This design was run with modified .lib files in place of the original ASAP7 PDK's. Gate delays, capacitances and power were changed (see the excerpt below), so these are not the results of the original ASAP7. The PDK's .lef, .gds and wire RC files are unchanged.

## src/rtl/memory_pkg.sv

```systemverilog
// Shared definitions for the banked word memory: lane width, FSM states, lane parity.
package memory_pkg;

    localparam int unsigned LANE_W = 8;

    typedef enum logic [0:0] {
        ST_IDLE  = 1'b0,
        ST_CLEAR = 1'b1
    } state_t;

    // Even parity: the stored bit makes the 9-bit total an even number of ones.
    function automatic logic parity(input logic [LANE_W-1:0] value);
        return ^value;
    endfunction

endpackage

```

## src/rtl/memory_lane.sv

```systemverilog
// One byte lane: DEPTH x 8 (x 9 with MEMORY_MODULE_BANKED_PARITY_EN) array, registered read-first port.
module memory_lane
    import memory_pkg::*;
#(
    parameter int unsigned ADDR_W = 5
) (
    input  logic              clk,
    input  logic              rst_n,
    input  logic              we,
    input  logic              re,
    input  logic [ADDR_W-1:0] addr,
    input  logic [LANE_W-1:0] wdata,
    output logic [LANE_W-1:0] rdata,
    output logic              par_err
);

    localparam int unsigned DEPTH = 2**ADDR_W;

`ifdef MEMORY_MODULE_BANKED_PARITY_EN
    logic [LANE_W:0] mem [DEPTH];
    logic [LANE_W:0] rd_q;

    always_ff @(posedge clk) begin
        if (we) mem[addr] <= {parity(wdata), wdata};
    end

    always_ff @(posedge clk or negedge rst_n) begin
        if (!rst_n)  rd_q <= '0;
        else if (re) rd_q <= mem[addr];
    end

    assign rdata   = rd_q[LANE_W-1:0];
    assign par_err = ^rd_q;
`else
    logic [LANE_W-1:0] mem [DEPTH];
    logic [LANE_W-1:0] rd_q;

    always_ff @(posedge clk) begin
        if (we) mem[addr] <= wdata;
    end

    always_ff @(posedge clk or negedge rst_n) begin
        if (!rst_n)  rd_q <= '0;
        else if (re) rd_q <= mem[addr];
    end

    assign rdata   = rd_q;
    assign par_err = 1'b0;
`endif

endmodule

```

## src/rtl/memory_module_banked.sv

```systemverilog
// Banked byte-lane word memory with clear engine; optional lane parity via MEMORY_MODULE_BANKED_PARITY_EN.
module memory_module_banked
    import memory_pkg::*;
#(
    parameter int unsigned DATA_W       = 32,
    parameter int unsigned ADDR_W       = 5,
    parameter bit          CLR_ON_RESET = 1'b1
) (
    input  logic                     clock,
    input  logic                     reset,
    input  logic [DATA_W-1:0]        data,
    input  logic [ADDR_W-1:0]        address,
    input  logic [DATA_W/LANE_W-1:0] be,
    input  logic                     rE,
    input  logic                     wE,
    input  logic                     clr_req,
    output logic [DATA_W-1:0]        dataOut,
    output logic                     rvalid,
    output logic                     busy,
    output logic                     err
);

    localparam int unsigned LANES = DATA_W / LANE_W;

    state_t            state;
    logic [ADDR_W-1:0] clr_cnt;
    logic              rej_q;
    logic              clearing;
    logic              rd_en;
    logic [ADDR_W-1:0] mem_addr;
    logic [DATA_W-1:0] lane_wdata;
    logic [LANES-1:0]  lane_we;
    logic [LANES-1:0]  lane_perr;

    always_ff @(posedge clock or negedge reset) begin
        if (!reset) begin
            state   <= CLR_ON_RESET ? ST_CLEAR : ST_IDLE;
            clr_cnt <= '0;
            rvalid  <= 1'b0;
            rej_q   <= 1'b0;
        end else begin
            case (state)
                ST_IDLE: begin
                    rvalid <= rE;
                    rej_q  <= 1'b0;
                    if (clr_req) begin
                        state   <= ST_CLEAR;
                        clr_cnt <= '0;
                    end
                end
                ST_CLEAR: begin
                    rvalid  <= 1'b0;
                    rej_q   <= rE | wE;
                    clr_cnt <= clr_cnt + 1'b1;
                    if (clr_cnt == '1) state <= ST_IDLE;
                end
                default: state <= ST_IDLE;
            endcase
        end
    end

    // While clearing, the lanes are driven by the counter with all-lane zero writes.
    always_comb begin
        clearing   = (state == ST_CLEAR);
        rd_en      = !clearing && rE;
        mem_addr   = clearing ? clr_cnt : address;
        lane_wdata = clearing ? '0 : data;
        lane_we    = clearing ? '1 : (wE ? be : '0);
    end

    for (genvar i = 0; i < LANES; i++) begin : g_lane
        memory_lane #(.ADDR_W(ADDR_W)) u_lane (
            .clk    (clock),
            .rst_n  (reset),
            .we     (lane_we[i]),
            .re     (rd_en),
            .addr   (mem_addr),
            .wdata  (lane_wdata[i*LANE_W +: LANE_W]),
            .rdata  (dataOut[i*LANE_W +: LANE_W]),
            .par_err(lane_perr[i])
        );
    end

    assign busy = (state == ST_CLEAR);
    assign err  = rej_q | (rvalid & (|lane_perr));

endmodule

```

## config.mk

```make
export PLATFORM = asap7
export DESIGN_NAME = memory_module_banked
export DESIGN_NICKNAME = d
export VERILOG_FILES = /design/src/rtl/memory_pkg.sv /design/src/rtl/memory_lane.sv /design/src/rtl/memory_module_banked.sv
export SDC_FILE = /design/constraint.sdc
export NUM_CORES = 1
export LEC_CHECK = 0
export BC_NLDM_LIB_FILES = /design/modified/asap7sc7p5t_AO_RVT_FF_nldm_211120.lib /design/modified/asap7sc7p5t_INVBUF_RVT_FF_nldm_220122.lib /design/modified/asap7sc7p5t_OA_RVT_FF_nldm_211120.lib /design/modified/asap7sc7p5t_SIMPLE_RVT_FF_nldm_211120.lib /design/modified/asap7sc7p5t_SEQ_RVT_FF_nldm_220123.lib
export BUFFER_PORTS_ARGS = -buffer_cell BUFx2_ASAP7_75t_R
export CAP_MARGIN = 20
export CORE_MARGIN = 1
export CORE_UTILIZATION = 60
export CORNER = BC
export CTS_CLUSTER_DIAMETER = 50
export DETAILED_ROUTE_END_ITERATION = 12
export PLACE_DENSITY_LB_ADDON = 0.2
export SLEW_MARGIN = 15
export SYNTH_ARGS = -nofsm -noshare
export SYNTH_HDL_FRONTEND = slang
export SYNTH_SLANG_ARGS = --single-unit
export TNS_END_PERCENT = 10
```

## constraint.sdc

```tcl
# times in ps, capacitances in fF
create_clock -name clock -period 420 [get_ports clock]
set_clock_uncertainty 5 [all_clocks]
set_input_delay 105 -clock clock [delete_from_list [all_inputs] [get_ports clock]]
set_output_delay 105 -clock clock [all_outputs]
set_load 0.5 [all_outputs]
```

## asap7_excerpts/config.mk

```make
# Some lines of asap7/config.mk
# The design's config.mk overrides what is set with ?=.
export DONT_USE_CELLS          = *x1p*_ASAP7* *xp*_ASAP7*
export DONT_USE_CELLS          += SDF* ICG*
export IO_PLACER_H             ?= M4
export IO_PLACER_V             ?= M5
export PLACE_DENSITY ?= 0.60
export MIN_ROUTING_LAYER       ?= M2
export MIN_CLK_ROUTING_LAYER   ?= M4
export MAX_ROUTING_LAYER       ?= M7
```

## asap7_excerpts/tech.lef

```lef
# Some lines of asap7/lef/asap7_tech_1x_201209.lef
LAYER M1
  TYPE ROUTING ;
  DIRECTION VERTICAL ;
  PITCH 0.036 ;
  WIDTH 0.018 ;
END M1
LAYER M2
  TYPE ROUTING ;
  DIRECTION HORIZONTAL ;
  WIDTH 0.018 ;
  PITCH 0.045 0.036 ;
END M2
LAYER M3
  TYPE ROUTING ;
  DIRECTION VERTICAL ;
  PITCH 0.036 ;
  WIDTH 0.018 ;
END M3
LAYER M4
  TYPE ROUTING ;
  DIRECTION HORIZONTAL ;
  PITCH 0.048 ;
  WIDTH 0.024 ;
END M4
LAYER M5
  TYPE ROUTING ;
  DIRECTION VERTICAL ;
  PITCH 0.048 ;
  WIDTH 0.024 ;
END M5
LAYER M6
  TYPE ROUTING ;
  DIRECTION HORIZONTAL ;
  PITCH 0.064 ;
  WIDTH 0.032 ;
END M6
LAYER M7
  TYPE ROUTING ;
  DIRECTION VERTICAL ;
  PITCH 0.064 ;
  WIDTH 0.032 ;
  TYPE ROUTING ;
  DIRECTION VERTICAL ;
END M7
# Some lines of asap7/lef/asap7sc7p5t_28_R_1x_220121a.lef
SITE asap7sc7p5t
  CLASS CORE ;
  SIZE 0.054 BY 0.270 ;
END asap7sc7p5t
```

## asap7_excerpts/setRC.tcl

```tcl
# Some lines of asap7/setRC.tcl
# kohm/um and fF/um, for estimates until the routed wires are extracted.
set_layer_rc -layer M2 -resistance 4.62311E-02 -capacitance 1.84542E-01
set_layer_rc -layer M3 -resistance 3.63251E-02 -capacitance 1.53955E-01
set_layer_rc -layer M4 -resistance 2.03083E-02 -capacitance 1.89434E-01
set_layer_rc -layer M5 -resistance 1.93005E-02 -capacitance 1.71593E-01
set_layer_rc -layer M6 -resistance 1.18619E-02 -capacitance 1.76146E-01
set_layer_rc -layer M7 -resistance 1.25311E-02 -capacitance 1.47030E-01
set_wire_rc -signal -resistance 3.23151E-02 -capacitance 1.73323E-01
set_wire_rc -clock -resistance 5.13971E-02 -capacitance 1.44549E-01
```

## asap7_excerpts/modified/cells.lib

```liberty
/* modified .lib: these are not the original PDK's values */
/* Excerpt of the modified library that the flow read. Cells: for some kinds of gate, the type with
   the most total area after synthesis of run 1. It also covers part of the worst setup path after
   layout of run 1. Some of that path's arcs have their delay table, with only the index points near
   the path's slews and loads. Of an arc's conditions, only those that set its delay on the path are
   kept. The other tables are samples, cut to their first index points. Units and nominal
   conditions, the same in each file, are given once. Everything else is left out. */
/* /design/modified/asap7sc7p5t_AO_RVT_FF_nldm_211120.lib (modified) */
library (asap7sc7p5t_AO_RVT_FF_nldm_211120) {
  delay_model : table_lookup;
  capacitive_load_unit (1,ff);
  leakage_power_unit : "1pW";
  time_unit : "1ps";
  voltage_unit : "1V";
  nom_voltage : 0.77;
  lu_table_template (delay_template_7x7_x1) {
    variable_1 : input_net_transition;
    variable_2 : total_output_net_capacitance;
  }
  cell (AO211x2_ASAP7_75t_R) {
    area : 0.23328;
    pin (Y) {
      direction : output;
      function : "(A1 * A2) + (B) + (C)";
      timing () {
        related_pin : "B";
        timing_sense : positive_unate;
        timing_type : combinational;
        when : "(A1 * !A2 * !C)";
        cell_rise (delay_template_7x7_x1) {
          index_1 ("20, 40");
          index_2 ("1.44, 2.88");
          values ( \
            "21.6488, 24.1586", \
            "26.629, 29.228" \
          );
        }
      }
    }
    pin (A1) {
      direction : input;
      capacitance : 1.18886;
    }
    pin (A2) {
      direction : input;
      capacitance : 1.12655;
    }
    pin (B) {
      direction : input;
      capacitance : 1.0755;
    }
    pin (C) {
      direction : input;
      capacitance : 1.12344;
    }
  }
  cell (AO21x1_ASAP7_75t_R) {
    area : 0.08748;
    leakage_power () {
      value : 72.9934;
    }
    pin (Y) {
      direction : output;
      function : "(A1 * A2) + (B)";
    }
    pin (A1) {
      direction : input;
      capacitance : 0.73781;
    }
    pin (A2) {
      direction : input;
      capacitance : 0.754666;
    }
    pin (B) {
      direction : input;
      capacitance : 0.755011;
    }
  }
}
/* /design/modified/asap7sc7p5t_INVBUF_RVT_FF_nldm_220122.lib (modified) */
library (asap7sc7p5t_INVBUF_RVT_FF_nldm_211120) {
  lu_table_template (delay_template_7x7_x1) {
    variable_1 : input_net_transition;
    variable_2 : total_output_net_capacitance;
  }
  cell (BUFx2_ASAP7_75t_R) {
    area : 0.0729;
    leakage_power () {
      value : 60.885;
    }
    pin (Y) {
      direction : output;
      function : "A";
    }
    pin (A) {
      direction : input;
      capacitance : 0.750155;
    }
  }
  cell (BUFx6f_ASAP7_75t_R) {
    area : 0.1458;
    pin (Y) {
      direction : output;
      function : "A";
      timing () {
        related_pin : "A";
        timing_sense : positive_unate;
        timing_type : combinational;
        cell_fall (delay_template_7x7_x1) {
          index_1 ("20, 40, 80");
          index_2 ("46.08, 92.16, 184.32");
          values ( \
            "40.4988, 61.6467, 103.837", \
            "46.0297, 67.1743, 109.291", \
            "53.8769, 75.0769, 117.167" \
          );
        }
      }
    }
    pin (A) {
      direction : input;
      capacitance : 1.73311;
    }
  }
  cell (INVx1_ASAP7_75t_R) {
    area : 0.04374;
    leakage_power () {
      value : 16.3081;
    }
    pin (Y) {
      direction : output;
      function : "!A";
      timing () {
        related_pin : "A";
        timing_sense : negative_unate;
        timing_type : combinational;
        cell_rise (delay_template_7x7_x1) {
          index_1 ("5, 10, 20");
          index_2 ("0.72, 1.44, 2.88");
          values ( \
            "3.39772, 4.68966, 7.21948", \
            "4.36463, 5.78979, 8.30821", \
            "5.73298, 7.62604, 10.609" \
          );
        }
      }
    }
    pin (A) {
      direction : input;
      capacitance : 0.635856;
    }
  }
}
/* /design/modified/asap7sc7p5t_OA_RVT_FF_nldm_211120.lib (modified) */
library (asap7sc7p5t_OA_RVT_FF_nldm_211120) {
  lu_table_template (delay_template_7x7_x1) {
    variable_1 : input_net_transition;
    variable_2 : total_output_net_capacitance;
  }
  power_lut_template (power_template_7x7_x1) {
    variable_1 : input_transition_time;
    variable_2 : total_output_net_capacitance;
  }
  cell (OA21x2_ASAP7_75t_R) {
    area : 0.10206;
    leakage_power () {
      value : 73.4037;
    }
    pin (Y) {
      direction : output;
      function : "(A1 * B) + (A2 * B)";
      internal_power () {
        related_pin : "B";
        when : "(!A1 * A2)";
        rise_power (power_template_7x7_x1) {
          index_1 ("5, 10, 20");
          index_2 ("1.44, 2.88");
          values ( \
            "0.234366, 0.245212", \
            "0.227998, 0.238124", \
            "0.222864, 0.23011" \
          );
        }
      }
    }
    pin (A1) {
      direction : input;
      capacitance : 0.537971;
    }
    pin (A2) {
      direction : input;
      capacitance : 0.564186;
    }
    pin (B) {
      direction : input;
      capacitance : 0.553599;
    }
  }
  cell (OA31x2_ASAP7_75t_R) {
    area : 0.2187;
    pin (Y) {
      direction : output;
      function : "(A1 * B1) + (A2 * B1) + (A3 * B1)";
      timing () {
        related_pin : "A2";
        timing_sense : positive_unate;
        timing_type : combinational;
        cell_rise (delay_template_7x7_x1) {
          index_1 ("5, 10, 20");
          index_2 ("1.44, 2.88");
          values ( \
            "15.7794, 17.9912", \
            "16.8133, 19.0351", \
            "19.2107, 21.4043" \
          );
        }
      }
    }
    pin (A1) {
      direction : input;
      capacitance : 0.849867;
    }
    pin (A2) {
      direction : input;
      capacitance : 0.853614;
    }
    pin (A3) {
      direction : input;
      capacitance : 1.00806;
    }
    pin (B1) {
      direction : input;
      capacitance : 0.483863;
    }
  }
  cell (OAI22x1_ASAP7_75t_R) {
    area : 0.1458;
    pin (Y) {
      direction : output;
      function : "(!A1 * !A2) + (!B1 * !B2)";
      timing () {
        related_pin : "A2";
        timing_sense : negative_unate;
        timing_type : combinational;
        when : "(!A1 * B1 * !B2)";
        cell_rise (delay_template_7x7_x1) {
          index_1 ("5, 10, 20");
          index_2 ("0.72, 1.44, 2.88");
          values ( \
            "5.97311, 7.60585, 10.7225", \
            "7.18495, 8.78137, 11.8949", \
            "8.99116, 11.0453, 14.4307" \
          );
        }
      }
    }
    pin (A1) {
      direction : input;
      capacitance : 1.04195;
    }
    pin (A2) {
      direction : input;
      capacitance : 1.16162;
    }
    pin (B1) {
      direction : input;
      capacitance : 0.960819;
    }
    pin (B2) {
      direction : input;
      capacitance : 1.08686;
    }
  }
}
/* /design/modified/asap7sc7p5t_SIMPLE_RVT_FF_nldm_211120.lib (modified) */
library (asap7sc7p5t_SIMPLE_RVT_FF_nldm_250407) {
  lu_table_template (delay_template_7x7) {
    variable_1 : input_net_transition;
    variable_2 : total_output_net_capacitance;
  }
  power_lut_template (power_template_7x7) {
    variable_1 : input_transition_time;
    variable_2 : total_output_net_capacitance;
  }
  cell (AND3x1_ASAP7_75t_R) {
    area : 0.08748;
    cell_leakage_power : 54.81;
    leakage_power () {
      value : 54.81;
    }
    pin (Y) {
      direction : output;
      function : "(A * B * C)";
      timing () {
        related_pin : "A";
        timing_sense : positive_unate;
        timing_type : combinational;
        cell_rise (delay_template_7x7) {
          index_1 ("5, 10, 20");
          index_2 ("0.72, 1.44, 2.88");
          values ( \
            "10.5827, 12.3027, 15.2396", \
            "11.4264, 13.1368, 16.0692", \
            "13.0988, 14.8181, 17.7597" \
          );
        }
      }
    }
    pin (A) {
      direction : input;
      capacitance : 0.653322;
    }
    pin (B) {
      direction : input;
      capacitance : 0.612447;
    }
    pin (C) {
      direction : input;
      capacitance : 0.645417;
    }
  }
  cell (NAND2x1_ASAP7_75t_R) {
    area : 0.08748;
    cell_leakage_power : 54.7671;
    leakage_power () {
      value : 54.7671;
    }
    pin (Y) {
      direction : output;
      function : "(!A) + (!B)";
      internal_power () {
        related_pin : "B";
        rise_power (power_template_7x7) {
          index_1 ("5, 10, 20");
          index_2 ("0.72, 1.44");
          values ( \
            "0.238273, 0.260509", \
            "0.217319, 0.236611", \
            "0.209911, 0.221452" \
          );
        }
      }
    }
    pin (A) {
      direction : input;
      capacitance : 1.04661;
    }
    pin (B) {
      direction : input;
      capacitance : 1.04813;
    }
  }
  cell (NAND2x2_ASAP7_75t_R) {
    area : 0.1458;
    pin (Y) {
      direction : output;
      function : "(!A) + (!B)";
      timing () {
        related_pin : "B";
        timing_sense : negative_unate;
        timing_type : combinational;
        cell_fall (delay_template_7x7) {
          index_1 ("40, 80, 160");
          index_2 ("23.04, 46.08, 92.16");
          values ( \
            "28.5614, 46.0981, 81.1252", \
            "36.5228, 55.415, 90.4275", \
            "46.6352, 71.1559, 109.096" \
          );
        }
      }
    }
    pin (A) {
      direction : input;
      capacitance : 2.03612;
    }
    pin (B) {
      direction : input;
      capacitance : 2.15511;
    }
  }
  cell (NOR2x1_ASAP7_75t_R) {
    area : 0.08748;
    cell_leakage_power : 27.9825;
    leakage_power () {
      value : 27.9825;
    }
    pin (Y) {
      direction : output;
      function : "(!A * !B)";
      timing () {
        related_pin : "A";
        timing_sense : negative_unate;
        timing_type : combinational;
        cell_rise (delay_template_7x7) {
          index_1 ("5, 10, 20");
          index_2 ("0.72, 1.44, 2.88");
          values ( \
            "5.90341, 7.54702, 10.7617", \
            "6.96379, 8.65986, 11.8906", \
            "8.3299, 10.3521, 13.942" \
          );
        }
      }
    }
    pin (A) {
      direction : input;
      capacitance : 1.24196;
    }
    pin (B) {
      direction : input;
      capacitance : 1.25878;
    }
  }
  cell (OR3x1_ASAP7_75t_R) {
    area : 0.08748;
    cell_leakage_power : 59.7015;
    leakage_power () {
      value : 59.7015;
    }
    pin (Y) {
      direction : output;
      function : "(A) + (B) + (C)";
      timing () {
        related_pin : "A";
        timing_sense : positive_unate;
        timing_type : combinational;
        cell_rise (delay_template_7x7) {
          index_1 ("5, 10");
          index_2 ("0.72, 1.44");
          values ( \
            "11.2836, 13.6347", \
            "12.8732, 15.2272" \
          );
        }
      }
    }
    pin (A) {
      direction : input;
      capacitance : 0.555641;
    }
    pin (B) {
      direction : input;
      capacitance : 0.521209;
    }
    pin (C) {
      direction : input;
      capacitance : 0.549328;
    }
  }
  cell (TIEHIx1_ASAP7_75t_R) {
    area : 0.04374;
    cell_leakage_power : 0.423775;
    leakage_power () {
      value : 0.423775;
    }
    pin (H) {
      direction : output;
      function : "1";
    }
  }
  cell (XNOR2x2_ASAP7_75t_R) {
    area : 0.16038;
    cell_leakage_power : 84.9008;
    leakage_power () {
      value : 84.9008;
    }
    pin (Y) {
      direction : output;
      function : "(A * B) + (!A * !B)";
      timing () {
        related_pin : "A";
        timing_sense : non_unate;
        timing_type : combinational;
        cell_rise (delay_template_7x7) {
          index_1 ("5, 10, 20");
          index_2 ("1.44, 2.88");
          values ( \
            "15.1368, 16.792", \
            "15.9802, 17.6394", \
            "17.4564, 19.1134" \
          );
        }
      }
    }
    pin (A) {
      direction : input;
      capacitance : 1.39609;
    }
    pin (B) {
      direction : input;
      capacitance : 1.3085;
    }
  }
}
/* /design/modified/asap7sc7p5t_SEQ_RVT_FF_nldm_220123.lib (modified) */
library (asap7sc7p5t_SEQ_RVT_FF_nldm_220123) {
  lu_table_template (delay_template_7x7) {
    variable_1 : input_net_transition;
    variable_2 : total_output_net_capacitance;
  }
  power_lut_template (passive_power_template_7x1) {
    variable_1 : input_transition_time;
  }
  cell (DFFASRHQNx1_ASAP7_75t_R) {
    area : 0.37908;
    pin (QN) {
      direction : output;
      function : "IQN";
      timing () {
        related_pin : "CLK";
        timing_sense : non_unate;
        timing_type : rising_edge;
        cell_fall (delay_template_7x7) {
          index_1 ("20, 40");
          index_2 ("5.76, 11.52");
          values ( \
            "60.1227, 75.4999", \
            "64.2266, 79.6132" \
          );
        }
      }
    }
    pin (CLK) {
      direction : input;
      capacitance : 0.593719;
    }
    pin (D) {
      direction : input;
      capacitance : 0.735646;
    }
    pin (RESETN) {
      direction : input;
      capacitance : 0.947433;
    }
    pin (SETN) {
      direction : input;
      capacitance : 1.37406;
    }
    ff (IQN,IQNN) {
      clear : "!SETN";
      clocked_on : "CLK";
      next_state : "!D";
      preset : "!RESETN";
    }
  }
  cell (DFFHQNx1_ASAP7_75t_R) {
    area : 0.2916;
    leakage_power () {
      value : 82.8839;
    }
    pin (QN) {
      direction : output;
      function : "IQN";
    }
    pin (CLK) {
      direction : input;
      capacitance : 0.615972;
      internal_power () {
        when : "(!D * !QN)";
        fall_power (passive_power_template_7x1) {
          index_1 ("5, 10");
          values ( \
            "0.722639, 0.716806" \
          );
        }
      }
    }
    pin (D) {
      direction : input;
      capacitance : 0.733193;
    }
    ff (IQN,IQNN) {
      clocked_on : "CLK";
      next_state : "!D";
    }
  }
}
```

Results with the modified .lib:
=== After elaboration in Yosys (flattened, before gate mapping) ===
Memory sizes are Yosys's and may differ from the RTL's. A register that Yosys moved wholly into a read port is not among the register bits.
Index checks and enable logic that the tools add are counted.

* Register bits after elaboration: 8
* Memory bits (writable): 1,024
* Output and inout port bits: 35
* Word-level logic and storage cells: 38
* Memories kept: 4

* Add/sub/neg operators: 1
* Equal/unequal tests: 2
* Mux-type cells: 19
* Bitwise gates (word level): 2
* Reductions and logical operators: 6

{| class="wikitable"
|+ Memories
! memory !! words !! width !! read ports !! clocked after Yosys merged registers in !! write ports !! line !! source
|-
| g_lane[0].u_lane.mem || 32 || 8 || 1 || 1 || 1 || memory_lane.sv:35 || <nowiki>logic [LANE_W-1:0] mem [DEPTH];</nowiki>
|-
| g_lane[1].u_lane.mem || 32 || 8 || 1 || 1 || 1 || memory_lane.sv:35 ||
|-
| g_lane[2].u_lane.mem || 32 || 8 || 1 || 1 || 1 || memory_lane.sv:35 ||
|-
| g_lane[3].u_lane.mem || 32 || 8 || 1 || 1 || 1 || memory_lane.sv:35 ||
|}

{| class="wikitable"
|+ Operators with widths
! kind !! number
|-
| $mux 32 || 1
|-
| $mux 1 || 10
|-
| $mux 5 || 2
|-
| $pmux 5 s2 || 1
|-
| $mux 4 || 2
|-
| $pmux 1 s2 || 3
|-
| $add 5x1->5 const B || 1
|-
| $eq 5x5->1 const B || 1
|-
| $logic_not 1->1 || 5
|-
| $ne 2x2->1 const B || 1
|-
| $logic_and 1x1->1 || 1
|-
| $not 1->1 || 1
|-
| $or 1x1->1 || 1
|}

=== Logic depth before layout (Yosys ltp) ===
Gate-level depths: netlist of run 1.

* Word-level depth: 4
* Gate-level depth with buffers: 11
* Mapped depth without buffers: 6

=== By module ===
Synthesis of run 1 repeated with hierarchy kept, for this count alone.

* Cell total of the unflattened synthesis: 5,750
* Area, all modules: 727.469 µm²

{| class="wikitable"
|+ By module, submodules not included
! module !! instances !! cells an instance !! area an instance (µm²) !! seq. area each (µm²)
|-
| memory_lane || 4 || 1,416 || 179.378 || 77.682
|-
| memory_module_banked || 1 || 86 || 9.958 || 3.033
|}

=== Worst setup path before layout of run 1 ===
No wires, ideal clock.

* Path type: input to register
* From: input port address[4]
* To: memory g_lane[0].u_lane.mem[16][2]
* Library setup time: 14.8 ps
* Arrival: 282.3 ps
* Data required time: 400.2 ps
* Path slack: 117.9 ps
* Stages on the path: 9
* Cell sequence: INVx1 -> OR4x1 -> BUFx2 -> NAND2x2 -> BUFx2 -> NAND2x1 -> BUFx2 -> NAND2x1 -> OA21x2

* Cells in the longest elaborated chain, start to end: 1

{| class="wikitable"
|+ RTL lines
! what !! line !! source
|-
| start: declaration || memory_module_banked.sv:12 || <nowiki>input logic [ADDR_W-1:0] address,</nowiki>
|-
| $mux 5 || memory_module_banked.sv:66 || <nowiki>mem_addr = clearing ? clr_cnt : address;</nowiki>
|-
| end: declaration || memory_lane.sv:35 ||
|}

Every way passes these cells.

=== Worst setup path in the final report of run 1 ===
* From: register state, in the netlist busy
* To: register g_lane[2].u_lane.rd_q[0] (read register of g_lane[2].u_lane.mem)

* Cells in the longest elaborated chain, start to end: 2

{| class="wikitable"
|+ RTL lines
! what !! line !! source
|-
| start: declaration || memory_module_banked.sv:25 || <nowiki>state_t state;</nowiki>
|-
| start signal: assignment || memory_module_banked.sv:37 || <nowiki>state <= CLR_ON_RESET ? ST_CLEAR : ST_IDLE;</nowiki>
|-
| $logic_not 1->1 || memory_module_banked.sv:65 || <nowiki>rd_en = !clearing && rE;</nowiki>
|-
| $logic_and 1x1->1 || memory_module_banked.sv:65 ||
|-
| end: declaration || memory_lane.sv:36 || <nowiki>logic [LANE_W-1:0] rd_q;</nowiki>
|}

Parallel ways exist; a longest one is shown, timed or not.
A chain may end at the register's enable or synchronous reset.

=== Cells and area after synthesis of run 1, for the excerpt's cell types ===
{| class="wikitable"
|+ Instances and area
! cell type !! number !! area (µm²)
|-
| DFFHQNx1 || 1,024 || 298.598
|-
| NAND2x1 || 1,131 || 98.940
|-
| OA21x2 || 927 || 94.610
|-
| AO21x1 || 443 || 38.754
|-
| AND3x1 || 370 || 32.368
|-
| BUFx2 || 389 || 28.358
|-
| OR3x1 || 220 || 19.246
|-
| DFFASRHQNx1 || 40 || 15.163
|-
| OA31x2 || 47 || 10.279
|-
| OAI22x1 || 62 || 9.040
|-
| NOR2x1 || 69 || 6.036
|-
| INVx1 || 100 || 4.374
|-
| AO211x2 || 16 || 3.732
|-
| NAND2x2 || 22 || 3.208
|-
| BUFx6f || 18 || 2.624
|-
| XNOR2x2 || 2 || 0.321
|-
| TIEHIx1 || 1 || 0.044
|-
| types not in the excerpt (21) || 585 || 67.330
|-
| total || 5,466 || 733.024
|}

=== Worst setup path after layout of run 1, arc by arc ===
With extracted wires. A load is pins plus wire; the timer also models wire resistance, so a delay can differ from the table's value at that load.

* Path type: register to register
* Clock arrival at the launching flip-flop: 103.7 ps

{| class="wikitable"
|+ Arcs
! cell type !! arc !! edge in and out !! input wire delay (ps) !! slew at the input (ps) !! fanout !! load (fF) !! cell delay (ps) !! arrival at the output (ps)
|-
| DFFASRHQNx1 || CLK -> QN || rise -> fall || 0.0 || 21.4 || 5 || 7.60 || 65.0 || 168.7
|-
| BUFx6f || A -> Y || fall -> fall || 0.5 || 50.8 || 47 || 48.71 || 41.5 || 210.7
|-
| NAND2x2 || A -> Y || fall -> rise || 9.1 || 65.9 || 14 || 17.79 || 36.4 || 256.2
|-
| NAND2x2 || B -> Y || rise -> fall || 2.9 || 54.5 || 22 || 24.10 || 29.9 || 289.1
|-
| BUFx6f || A -> Y || fall -> fall || 4.0 || 53.4 || 74 || 69.92 || 31.5 || 324.6
|-
| AO21x1 || A2 -> Y || fall -> fall || 86.2 || 273.5 || 1 || 2.23 || 47.0 || 457.7
|-
| OAI22x1 || A2 -> Y || fall -> rise || 0.6 || 19.1 || 1 || 1.96 || 12.0 || 470.3
|-
| AO211x2 || B -> Y || rise -> rise || 0.4 || 25.6 || 1 || 0.94 || 22.1 || 492.9
|-
| OA31x2 || A2 -> Y || rise -> rise || 0.1 || 9.8 || 1 || 0.79 || 15.8 || 508.7
|}

* Arrival: 508.8 ps
* Data required time: 502.8 ps
* Path slack: -5.9 ps

Results with the modified .lib:
==> summary.txt, run 1 <==
Sequential share of the synthesized area: 42.8%
Reg2Reg Launch Point: busy
Placed inst area: 720 sq um
I/O Pins: 81
CP arrival: 509 ps
Port Buffers: 80
Vias in the first global route: 42848
Seq cells post-synth: 1064
GRT overflow: 0
CTS tree: done
Final HPWL DP: 11.3 mm
CP Capture Point: g_lane[2].u_lane.rdata[0]
First-pass detailed-route iteration total: 5
M2 GRT Util: 37.5%
Share of layout cells above drive strength 1: 27.2%
DRT iter0 DRCs: 1416
Layout area overhead: 0.623%
Via Count: 50947
Design Area, Final: 738 sq um
Post-Place Cells: 5490
GR Layer Usage M3: 31.2%
Worst relative slew slack: 9.29%
Internal reg-to-reg setup slack: -6 ps
Startpoint types: register
Nets: 5262
Final design utilization: 60.7%
Syn Std Cell Area: 733 sq um
Die area: 1370 sq um
Worst setup path start: busy
Worst skew pair latency: 105 ps
H-Tree Depth: 2
Pwr dens: 30700 nW/um^2
Worst setup EP type: register
Drt wl/cell: 3.25 um
YS warnings: 1
Worst EP required: 503 ps
Die height: 37.0 um
Largest net degree at the start of global routing: 95
Max-Cap Viols: 0
Final WS setup: -5.92 ps
Crit share post-route: 101%
Syn avg cell area: 0.134 sq um
Die width: 37.0 um
Layer with the highest usage: M2
Max VDD drop: 0.00916 V
Diode count: 0
TritonCTS buffer count: 47
CTS clk-pin slew, worst paths: 21 ps
Row count: 129
Synth cell types: 38
Worst-margin pin slew: 290 ps
RSZ-0062 raised after global routing: no
Violated checks: negative setup slack
M4 usage: 4.65%
Core area: 1220 sq um
First-pass GRT wire length: 26.2 mm
Crit Path Class: register to register
Clock sinks: 1064
Power Total: 22.6 mW
Reg2reg path depth: 8
Fmax: 2350 MHz
Maximum clock path buffer count: 3
Initial core utilization: 60.3%
Hold Crit Class: input pin to register
Status: complete, but fails checks
Final Hold Vio Count: 0
Async set or reset register ratio after synthesis: 3.76%
Gr usage total: 15.4%
Reg2Reg Capture Point: g_lane[2].u_lane.rdata[0]
Post-CTS setup buffer count: 0
Commonest register cell after synthesis: DFFHQNx1
Fin cells: 5574
DRC viols: 0
Via/cell ratio: 9.14
Final period demand of the worst path: 426 ps
Resize count post-CTS: 0
Final wirelength: 18.1 mm
Synth Instances: 5466
Final setup vio count: 7
Leak pwr: 312 nW
Clock Tree Root: BUFx8
GPL Wtd Cong: 0.596
Pins Over Slew Limit: 0
Hold-fix buffers, CTS: 0
Post-route ant nets: 0
CP max FO: 74
==> worst max-delay path, stage by stage (launching register included) <==
cell and delay, ps:
DFFASRHQNx1 65, BUFx6f 41, NAND2x2 36, NAND2x2 30
BUFx6f 32, AO21x1 47, OAI22x1 12, AO211x2 22
OA31x2 16
==> Yosys cell counts (47+ instances only) <==
cell	count	area, sq um
AND2x2	65	5.69
AND3x1	370	32.4
AO21x1	443	38.8
BUFx2	389	28.4
BUFx3	97	8.49
DFFHQNx1	1024	299
INVx1	100	4.37
NAND2x1	1131	98.9
NOR2x1	69	6.04
OA21x2	927	94.6
OA22x2	47	6.85
OA31x2	47	10.3
OAI21x1	81	9.45
OAI22x1	62	9.04
OR3x1	220	19.2
OR4x1	51	5.21
==> cell families (layout without fill, tap and decap cells) <==
kind of cell,Yosys count,in the layout,synth area share [%]
AND/OR/NAND/NOR,2020,2020,24.9
XOR/XNOR,2,2,0.0438
buffers and inverters,613,359,6.12
other,1,40,0.00597
flip-flops,1064,1064,42.8
AO/OA/AOI/OAI,1766,1766,26.2
==> cells in the final DEF (no fill, tap or decap), types with 6 or more instances in the layout <==
cell type and count:
DFFASRHQNx1 40, OR4x1 51, INVx4 6, BUFx16f 44, NAND2x1 1130, AOI211x1 10
AND4x1 44, OA31x2 47, NAND2x2 23, OAI21x1 81, AOI21x1 16, BUFx8 8
NAND3x1 26, AND2x4 9, OA211x2 11, INVx3 7, INVx1 111, BUFx6f 28
AO221x1 38, AO21x1 443, TIEHIx1 40, OR3x1 219, BUFx2 80, OR5x1 9
NOR2x1 68, OA22x2 47, AO33x2 19, OA33x2 7, BUFx3 66, AO32x1 40
AO211x2 16, AND2x2 65, INVx2 7, OAI22x1 62, AND3x1 370, OA21x2 927
DFFHQNx1 1024
==> worst min-delay path by stage <==
stage	start	end	slack, ps	cells after the start
2_1_floorplan	g_lane[2].u_lane.rdata[7]	g_lane[2].u_lane.rdata[7]	33	1
3_3_place_gp	g_lane[3].u_lane.mem[9][6]	g_lane[3].u_lane.mem[9][6]	34	2
3_5_place_dp	g_lane[2].u_lane.mem[12][6]	g_lane[2].u_lane.mem[12][6]	34	2
4_1_cts	rE	rej_q	0.9	2
5_1_grt	rE	rej_q	1	2
6_report	rE	rej_q	10	2
==> per-layer routing <==
metal | wire length (um) | share of wire, % | vias up
M7 | 0 | 0 | -
M6 | 25 | 0.14 | 0
M5 | 318 | 1.8 | 12
M4 | 2430 | 13 | 280
M3 | 8730 | 48 | 3790
M2 | 6600 | 36 | 28557
M1 | - | - | 18308
==> report_power, final <==
| part | switching, mW | internal [mW] | total [mW] | leakage, nW |
|---|---|---|---|---|
| Clock | 1.52 | 1.19 | 2.71 | 11.5 |
| Combinational | 5.16 | 6.14 | 11.3 | 215 |
| Sequential | 1.39 | 7.24 | 8.63 | 85.8 |
| Total | 8.08 | 14.6 | 22.6 | 312 |
==> flip-flops by register name, summed over array words and instances (netlist names) <==
signal,flops
busy,1
clr_cnt,5
g_lane.u_lane.mem,1024
g_lane.u_lane.rdata,32
rej_q,1
rvalid,1
==> final cells by class <==
class | count | area, sq um
clock buffers | 52 | 15.5
inverters | 101 | 4.43
multi-input cells | 3788 | 375
tie cells | 40 | 1.75
fillers | 6262 | 477
repair buffers | 174 | 15.7
flip-flops and latches | 1064 | 314
well taps | 323 | 9.42
clock inverters | 32 | 2.29
==> metrics by stage <==
| step | hold slack [ps] | TNS [ps] | worst slack, ps |
|---|---|---|---|
| 2_1_floorplan | 32.8 | 0 | 118 |
| 3_3_place_gp | 33.8 | 0 | 55.0 |
| 3_5_place_dp | 33.9 | 0 | 53.0 |
| 4_1_cts | 0.851 | 0 | 59.3 |
| 5_1_grt | 1.50 | 0 | 15.7 |
| 6_report | 9.97 | -21.2 | -5.92 |
Note: power is estimated with default switching activity, not from simulation.
==> inputs of run 2 (changes only) <==
--- a/config.mk
+++ b/config.mk
@@ -5,6 +5,7 @@
 export SDC_FILE = /design/constraint.sdc
 export NUM_CORES = 1
 export LEC_CHECK = 0
+export ABC_AREA = 1
 export BC_NLDM_LIB_FILES = /design/modified/asap7sc7p5t_AO_RVT_FF_nldm_211120.lib /design/modified/asap7sc7p5t_INVBUF_RVT_FF_nldm_220122.lib /design/modified/asap7sc7p5t_OA_RVT_FF_nldm_211120.lib /design/modified/asap7sc7p5t_SIMPLE_RVT_FF_nldm_211120.lib /design/modified/asap7sc7p5t_SEQ_RVT_FF_nldm_220123.lib
 export BUFFER_PORTS_ARGS = -buffer_cell BUFx2_ASAP7_75t_R
 export CAP_MARGIN = 20
Results with the modified .lib:
==> run 2 against run 1 <==
  * The flow now finishes without violations
  * Sequential cell count stayed put
  * Critical endpoint is now g_lane[1].u_lane.rdata[0]
  * Wire length is 19% higher
  * First-iteration DRC count is 10% higher
  * Utilization is 0.18 points lower
  * Highest routed layer unchanged
  * Global-route usage is 0.44 points higher
  * Clock power is 2% higher
  * Synthesized cell count is 44% higher
  * Count of clock-buffer cells in the layout is 1 lower
  * Non-clock buffer count is 46 higher
  * Final area is 17% higher
  * Worst hold slack worse by 0.57 ps
==> summary.txt, run 2 <==
Status: completed
Commonest cells in the netlist: INVx1, AND3x1, DFFHQNx1, AO21x1, OAI21x1
Gr usage total: 15.9% (+0.44 points)
Worst hold slack: 9.39 ps (-0.575 ps)
Setup tns final: 0 ps (+21.2 ps)
Clock Tree Root: BUFx8
Max-Cap Viols: 0 (unchanged)
Final Hold Vio Count: 0 (unchanged)
Startpoint types: register
Top cell type by total area after synthesis: DFFHQNx1
Syn Std Cell Area: 861 sq um (+17%)
Crit path cell chain: INVx1 -> NAND2x2 -> NAND2x2 -> BUFx24 -> BUFx24 -> NAND2x2 -> INVx1 -> OAI21x1 -> NAND2x1 -> NAND2x1 -> NAND3x1 -> OAI21x1 -> INVx1
Diode count: 0 (unchanged)
Seq. cell area: 314 sq um (unchanged)
Final wirelength: 21.6 mm (+19%)
Layout area overhead: 0.572% (about the same)
Sequential share of the synthesized area: 36.4% (-6.4 points)
Commonest register cell after synthesis: DFFHQNx1
Worst EP required: 512 ps (+9 ps)
DRT iter0 DRCs: 1561 (+10%)
Pins Over Slew Limit: 0 (unchanged)
Maximum clock path buffer count: 3 (unchanged)
GRT overflow: 0 (unchanged)
Largest net degree at the start of global routing: 192 (+100%)
Most frequent cells in the layout: INVx1, AND3x1, DFFHQNx1
Final setup vio count: 0 (-7)
Final period demand of the worst path: 418 ps (-8.19 ps)
Max reg flops: 1024 (unchanged)
Multi-input gate area: 423 sq um (+13%)
Share of layout cells above drive strength 1: 7.62% (-20 points)
YS warnings: 1 (unchanged)
Pwr dens: 13800 nW/um^2 (-55%)
Crit Path Class: register to register
Via Count: 64080 (+26%)
Max VDD drop: 0.0144 V (+57%)
Crit share post-route: 99.5% (-1.9 points)
Synth top area share: 34.7% (-6.1 points)
Die height: 39.9 um (+7.9%)
Most frequent cell after synthesis: INVx1
Row count: 140 (+8.5%)
First-pass detailed-route iteration total: 4 (-1)
Seq cells post-synth: 1064 (unchanged)
TritonCTS buffer count: 48 (+2.1%)
CTS tree: done
Initial core utilization: 60.2% (-0.15 points)
Critical-path top delay cell: DFFASRHQNx1
Final HPWL DP: 13.3 mm (+17%)
Worst skew pair latency: 113 ps (+8 ps)
GPL Wtd Cong: 0.587 (-1.5%)
Top post-synthesis cells by area: DFFHQNx1, AND3x1, OAI21x1
Worst setup EP type: register
Post-route ant nets: 0 (unchanged)
First-pass GRT wire length: 31.7 mm (+21%)
Worst relative slew slack: 3.17% (-6.1 points)
DRC viols: 0 (unchanged)
Max stage delay on crit path: 69 ps (+3 ps)
Most common cell after layout, fill and taps aside: INVx1
Fmax: 2390 MHz (+2.0%)
Async set or reset register ratio after synthesis: 3.76% (unchanged)
Core area: 1430 sq um (+18%)
CTS clk-pin slew, worst paths: 22 ps (about the same)
Via/cell ratio: 8.10 (-11%)
Port Buffers: 80 (unchanged)
Worst-margin pin slew: 310 ps (+19.6 ps)
Leak pwr: 428 nW (+37%)
Synth cell types: 24 (-37%)
Die area: 1590 sq um (+16%)
Syn avg cell area: 0.110 sq um (-18%)
Vias in the first global route: 54256 (+27%)
CP max FO: 72 (-2.7%)
H-Tree Depth: 2 (unchanged)
Drt wl/cell: 2.73 um (-16%)
Final design utilization: 60.5% (-0.18 points)
Synth Instances: 7854 (+44%)
Fillcell total: 7935 (+27%)
RSZ-0062 raised after global routing: no
CP arrival: 510 ps (about the same)
Most flop-heavy register: g_lane.u_lane.mem
I/O Pins: 81 (unchanged)
Nets: 7571 (+44%)
Clock sinks: 1064 (unchanged)
Hold Crit Class: input pin to register
Die width: 39.9 um (+7.9%)
[run 2: cell types whose count changed after synthesis, sizes merged, moves of 498 or more]
cell / previous run / this run
OAI21: 81 / 868
NAND2: 1153 / 655
AO21: 443 / 1029
INV: 101 / 1683
AND3: 370 / 1601
OA21: 927 / 0
[run 2: kinds of logic (layout without fill, tap and decap cells)]
group,count (synthesis),count (layout),share of synthesized area (%)
AND/OR/NAND/NOR,2566,2566,26.7
AO/OA/AOI/OAI,1902,1902,22.4
other,1,40,0.00508
buffers and inverters,2321,1992,14.4
flip-flops,1064,1064,36.4
[run 2: per-stage QoR]
| step | power [mW] | cells | cell area, sq um | worst slack, ps |
|---|---|---|---|---|
| floorplan | 8.57 | 7893 | 863 | 145 |
| global placement | 9.12 | 7812 | 844 | 59.7 |
| detailed placement | 9.14 | 7815 | 845 | 57.1 |
| CTS | 11.8 | 7905 | 863 | 69.5 |
| global route | 12.2 | 7915 | 866 | 3.64 |
| finish | 11.9 | 7915 | 866 | 2.27 |
[run 2: worst paths after layout]
check	from	endpoint	slack, ps	cells after the start
max reg2reg	clr_cnt[0]	g_lane[1].u_lane.rdata[0]	2	13
max	clr_cnt[0]	g_lane[1].u_lane.rdata[0]	2	13
max in group asynchronous	reset	g_lane[1].u_lane.rdata[0]	325	3
min	wE	rej_q	9	3
min in group asynchronous	reset	clr_cnt[3]	13	2
min reg2reg	g_lane[2].u_lane.mem[30][0]	g_lane[2].u_lane.mem[30][0]	37	2
[run 2: layout make-up]
cell class                      instances  share of cell area [%]
Clock buffer                           51                    1.77
Clock inverter                         38                   0.348
Inverter                             1683                    8.54
Multi-Input combinational cell       4468                    48.9
Sequential cell                      1064                    36.2
Tap cell                              351                    1.18
Tie cell                               40                   0.202
Timing Repair Buffer                  220                    2.87
[run 2: metal layers]
metal  part of all wire (%)  wire, um  track usage, %
M2                       36      7850            39.7
M5                      1.5       324            1.72
M6                     0.10        22               0
M4                       14      2950            3.79
M3                       48     10400            32.0
M7                        0         0               0
[run 2: timing repair]
item / in CTS / in global routing
hold buffers: 1 / 1
setup endpoints to repair: 0 / 15
setup buffers: 0 / 2
hold endpoints to repair: 1 / 6
gates resized for setup: 0 / 6
[run 2: critical path, delay by kind of cell (launching register included)]
kind,cells,cell delay (ps)
DFF,1,69
and+or+nand+nor,6,111
buffers and inverters,5,92
AOI/OAI and AO/OA,2,16
[run 2: where the power goes]
part,internal [mW],switching [mW]
sequential,4.15,0.141
combinational,1.12,3.75
clock,1.20,1.57
==> inputs of run 3 (changes only) <==
==> constraint.sdc (replaced) <==
# times in ps, capacitances in fF
create_clock -name clock -period 490 [get_ports clock]
set_clock_uncertainty 5 [all_clocks]
set_input_delay 122.5 -clock clock [delete_from_list [all_inputs] [get_ports clock]]
set_output_delay 122.5 -clock clock [all_outputs]
set_load 0.5 [all_outputs]
Results with the modified .lib:
==> run 3 against run 2 <==
  * Cell count about the same
  * Worst setup slack gained 63 ps
  * Via count grew 0.63%
  * Worst hold slack better by 11 ps
  * Critical path type unchanged
  * Register-to-register slack improved by 63 ps
  * Die area unchanged
  * First-iteration DRC count fell by 1.3%
  * Wire length grew 1.4%
==> summary.txt, run 3 (synthesis gave the netlist of run 2 again) <==
Via Count: 64481 (+0.63%)
Max stage delay on crit path: 83 ps (+15 ps)
Vias in the first global route: 55586 (+2.5%)
H-Tree Depth: 2 (unchanged)
Port Buffers: 80 (unchanged)
Max-Cap Viols: 0 (unchanged)
Worst setup EP type: register
Power Total: 10.2 mW (-15%)
GPL Wtd Cong: 0.588 (+0.14%)
Most flop-heavy register: g_lane.u_lane.mem
DRC viols: 0 (unchanged)
Worst relative slew slack: 26.8% (+24 points)
Combinational share of power: 40.5% (-0.3 points)
I/O Pins: 81 (unchanged)
Setup tns final: 0 ps (unchanged)
GRT overflow: 0 (unchanged)
Critical-path top delay cell: DFFASRHQNx1
WL M2: 7.78 mm (-0.84%)
Worst hold slack: 20.3 ps (+10.9 ps)
First-pass GRT wire length: 32.2 mm (+1.5%)
Row count: 140 (unchanged)
Hold-fix buffers, CTS: 0 (-1)
Resize count post-CTS: 0 (unchanged)
Final HPWL DP: 13.6 mm (+2.6%)
Crit Path Class: register to register
Pins Over Slew Limit: 0 (unchanged)
Maximum clock path buffer count: 3 (unchanged)
Most frequent cells in the layout: INVx1, AND3x1, DFFHQNx1
Layout area overhead: 0.486% (about the same)
Pre-CTS setup slack: 94.1 ps (+37.0 ps)
Worst-margin pin slew: 234 ps (-75.6 ps)
Top Metal Used: M6
Clock sinks: 1064 (unchanged)
Final design utilization: 60.5% (about the same)
Sequential Power Share: 36.0% (about the same)
Crit share post-route: 86.8% (-13 points)
Psw: 4.67 mW (-14%)
Most common cell after layout, fill and taps aside: INVx1
Final period demand of the worst path: 425 ps (+7.40 ps)
Pwr dens: 11800 nW/um^2 (-14%)
CP arrival: 508 ps (-2 ps)
M3 WL post-DR: 10.6 mm (+1.9%)
Leak pwr: 428 nW (about the same)
Hold Crit Class: input pin to register
Die area: 1590 sq um (unchanged)
Final WS setup: 64.9 ps (+62.6 ps)
Via/cell ratio: 8.15 (+0.71%)
Max VDD drop: 0.0110 V (-24%)
Fmax: 2350 MHz (-1.7%)
Post-route ant nets: 0 (unchanged)
TritonCTS buffer count: 48 (unchanged)
Clock power frac: 23.5% (+0.3 points)
Switching share of power: 45.8% (+0.069 points)
RSZ-0062 raised after global routing: no
Status: completed
CTS tree: done
Die height: 39.9 um (unchanged)
Worst skew pair latency: 107 ps (-6 ps)
Placed inst area: 845 sq um (about the same)
Nets: 7567 (-0.053%)
Final wirelength: 21.9 mm (+1.4%)
Initial core utilization: 60.2% (unchanged)
Fillcell total: 7954 (+0.24%)
DRT iter0 DRCs: 1540 (-1.3%)
CP max FO: 60 (-17%)
Crit path cell chain: INVx2 -> OAI21x1 -> BUFx6f -> BUFx6f -> OAI21x1 -> AND2x2 -> OAI21x1 -> INVx1 -> NAND3x1 -> OAI21x1 -> INVx1
Core area: 1430 sq um (unchanged)
Max reg flops: 1024 (unchanged)
Gr usage total: 16.1% (+0.22 points)
Fin cells: 7908 (-0.088%)
Drt wl/cell: 2.76 um (+1.4%)
Post-Place Cells: 7815 (unchanged)
Final setup vio count: 0 (unchanged)
Die width: 39.9 um (unchanged)
Share of layout cells above drive strength 1: 7.50% (-0.11 points)
Largest net degree at the start of global routing: 109 (-43%)
Diode count: 0 (unchanged)
Final Hold Vio Count: 0 (unchanged)
CTS clk-pin slew, worst paths: 23 ps (about the same)
Post-CTS setup buffer count: 0 (unchanged)
Clock Tree Root: BUFx8
Worst EP required: 572 ps (+61 ps)
Internal Power: 5.53 mW (-15%)
Crit path top cell by count: OAI21x1
WL M4: 3.10 mm (+5.2%)
Startpoint types: register
Design Area, Final: 865 sq um (about the same)
First-pass detailed-route iteration total: 4 (unchanged)
[run 3: cell types whose count changed in the layout (fill, tap and decap cells not counted), sizes merged]
cell / before / now
INV: 1720 / 1714
BUF: 271 / 270
[run 3: per-layer routing]
layer  vias to the layer above  track usage [%]
M1                       24143                -
M2                       35053             39.4
M3                        4974             32.9
M4                         287             4.29
M5                          24             1.65
M6                           0                0
M7                           -                0
[run 3: critical path: cells and delay by family, from the launching register on]
| kind | cells | cell delay, ps |
|---|---|---|
| buffers and inverters | 5 | 120 |
| AND/OR/NAND/NOR | 2 | 25 |
| AO/OA/AOI/OAI | 4 | 81 |
| flip-flops | 1 | 83 |
[run 3: layout make-up]
cell class                 instances  area, sq um  area share, %
clock inverter                    32         2.61          0.302
timing repair buffer             216         24.1           2.79
tap                              351         10.2           1.18
tie                               40         1.75          0.202
multi-input combinational       4468          423           48.9
clock buffer                      54         15.9           1.83
sequential                      1064          314           36.3
inverter                        1683         73.9           8.54
[run 3: power groups by stage]
stage          combinational (mW)  sequential (mW)  clock [mW]
2_1_floorplan                3.57             3.77           0
3_3_place_gp                 3.93             3.81           0
3_5_place_dp                 4.01             3.81           0
4_1_cts                      4.01             3.68        2.38
5_1_grt                      4.25             3.68        2.47
6_report                     4.13             3.67        2.40
[run 3: final timing paths]
kind | start | to | slack [ps] | cells past startpoint
max in group asynchronous | reset | g_lane[2].u_lane.rdata[4] | 313 | 2
min reg2reg | g_lane[1].u_lane.mem[9][3] | g_lane[1].u_lane.mem[9][3] | 37 | 2
min in group asynchronous | reset | rej_q | 37 | 1
max | busy | g_lane[1].u_lane.rdata[7] | 65 | 11
max reg2reg | busy | g_lane[1].u_lane.rdata[7] | 65 | 11
min | rE | rej_q | 20 | 3
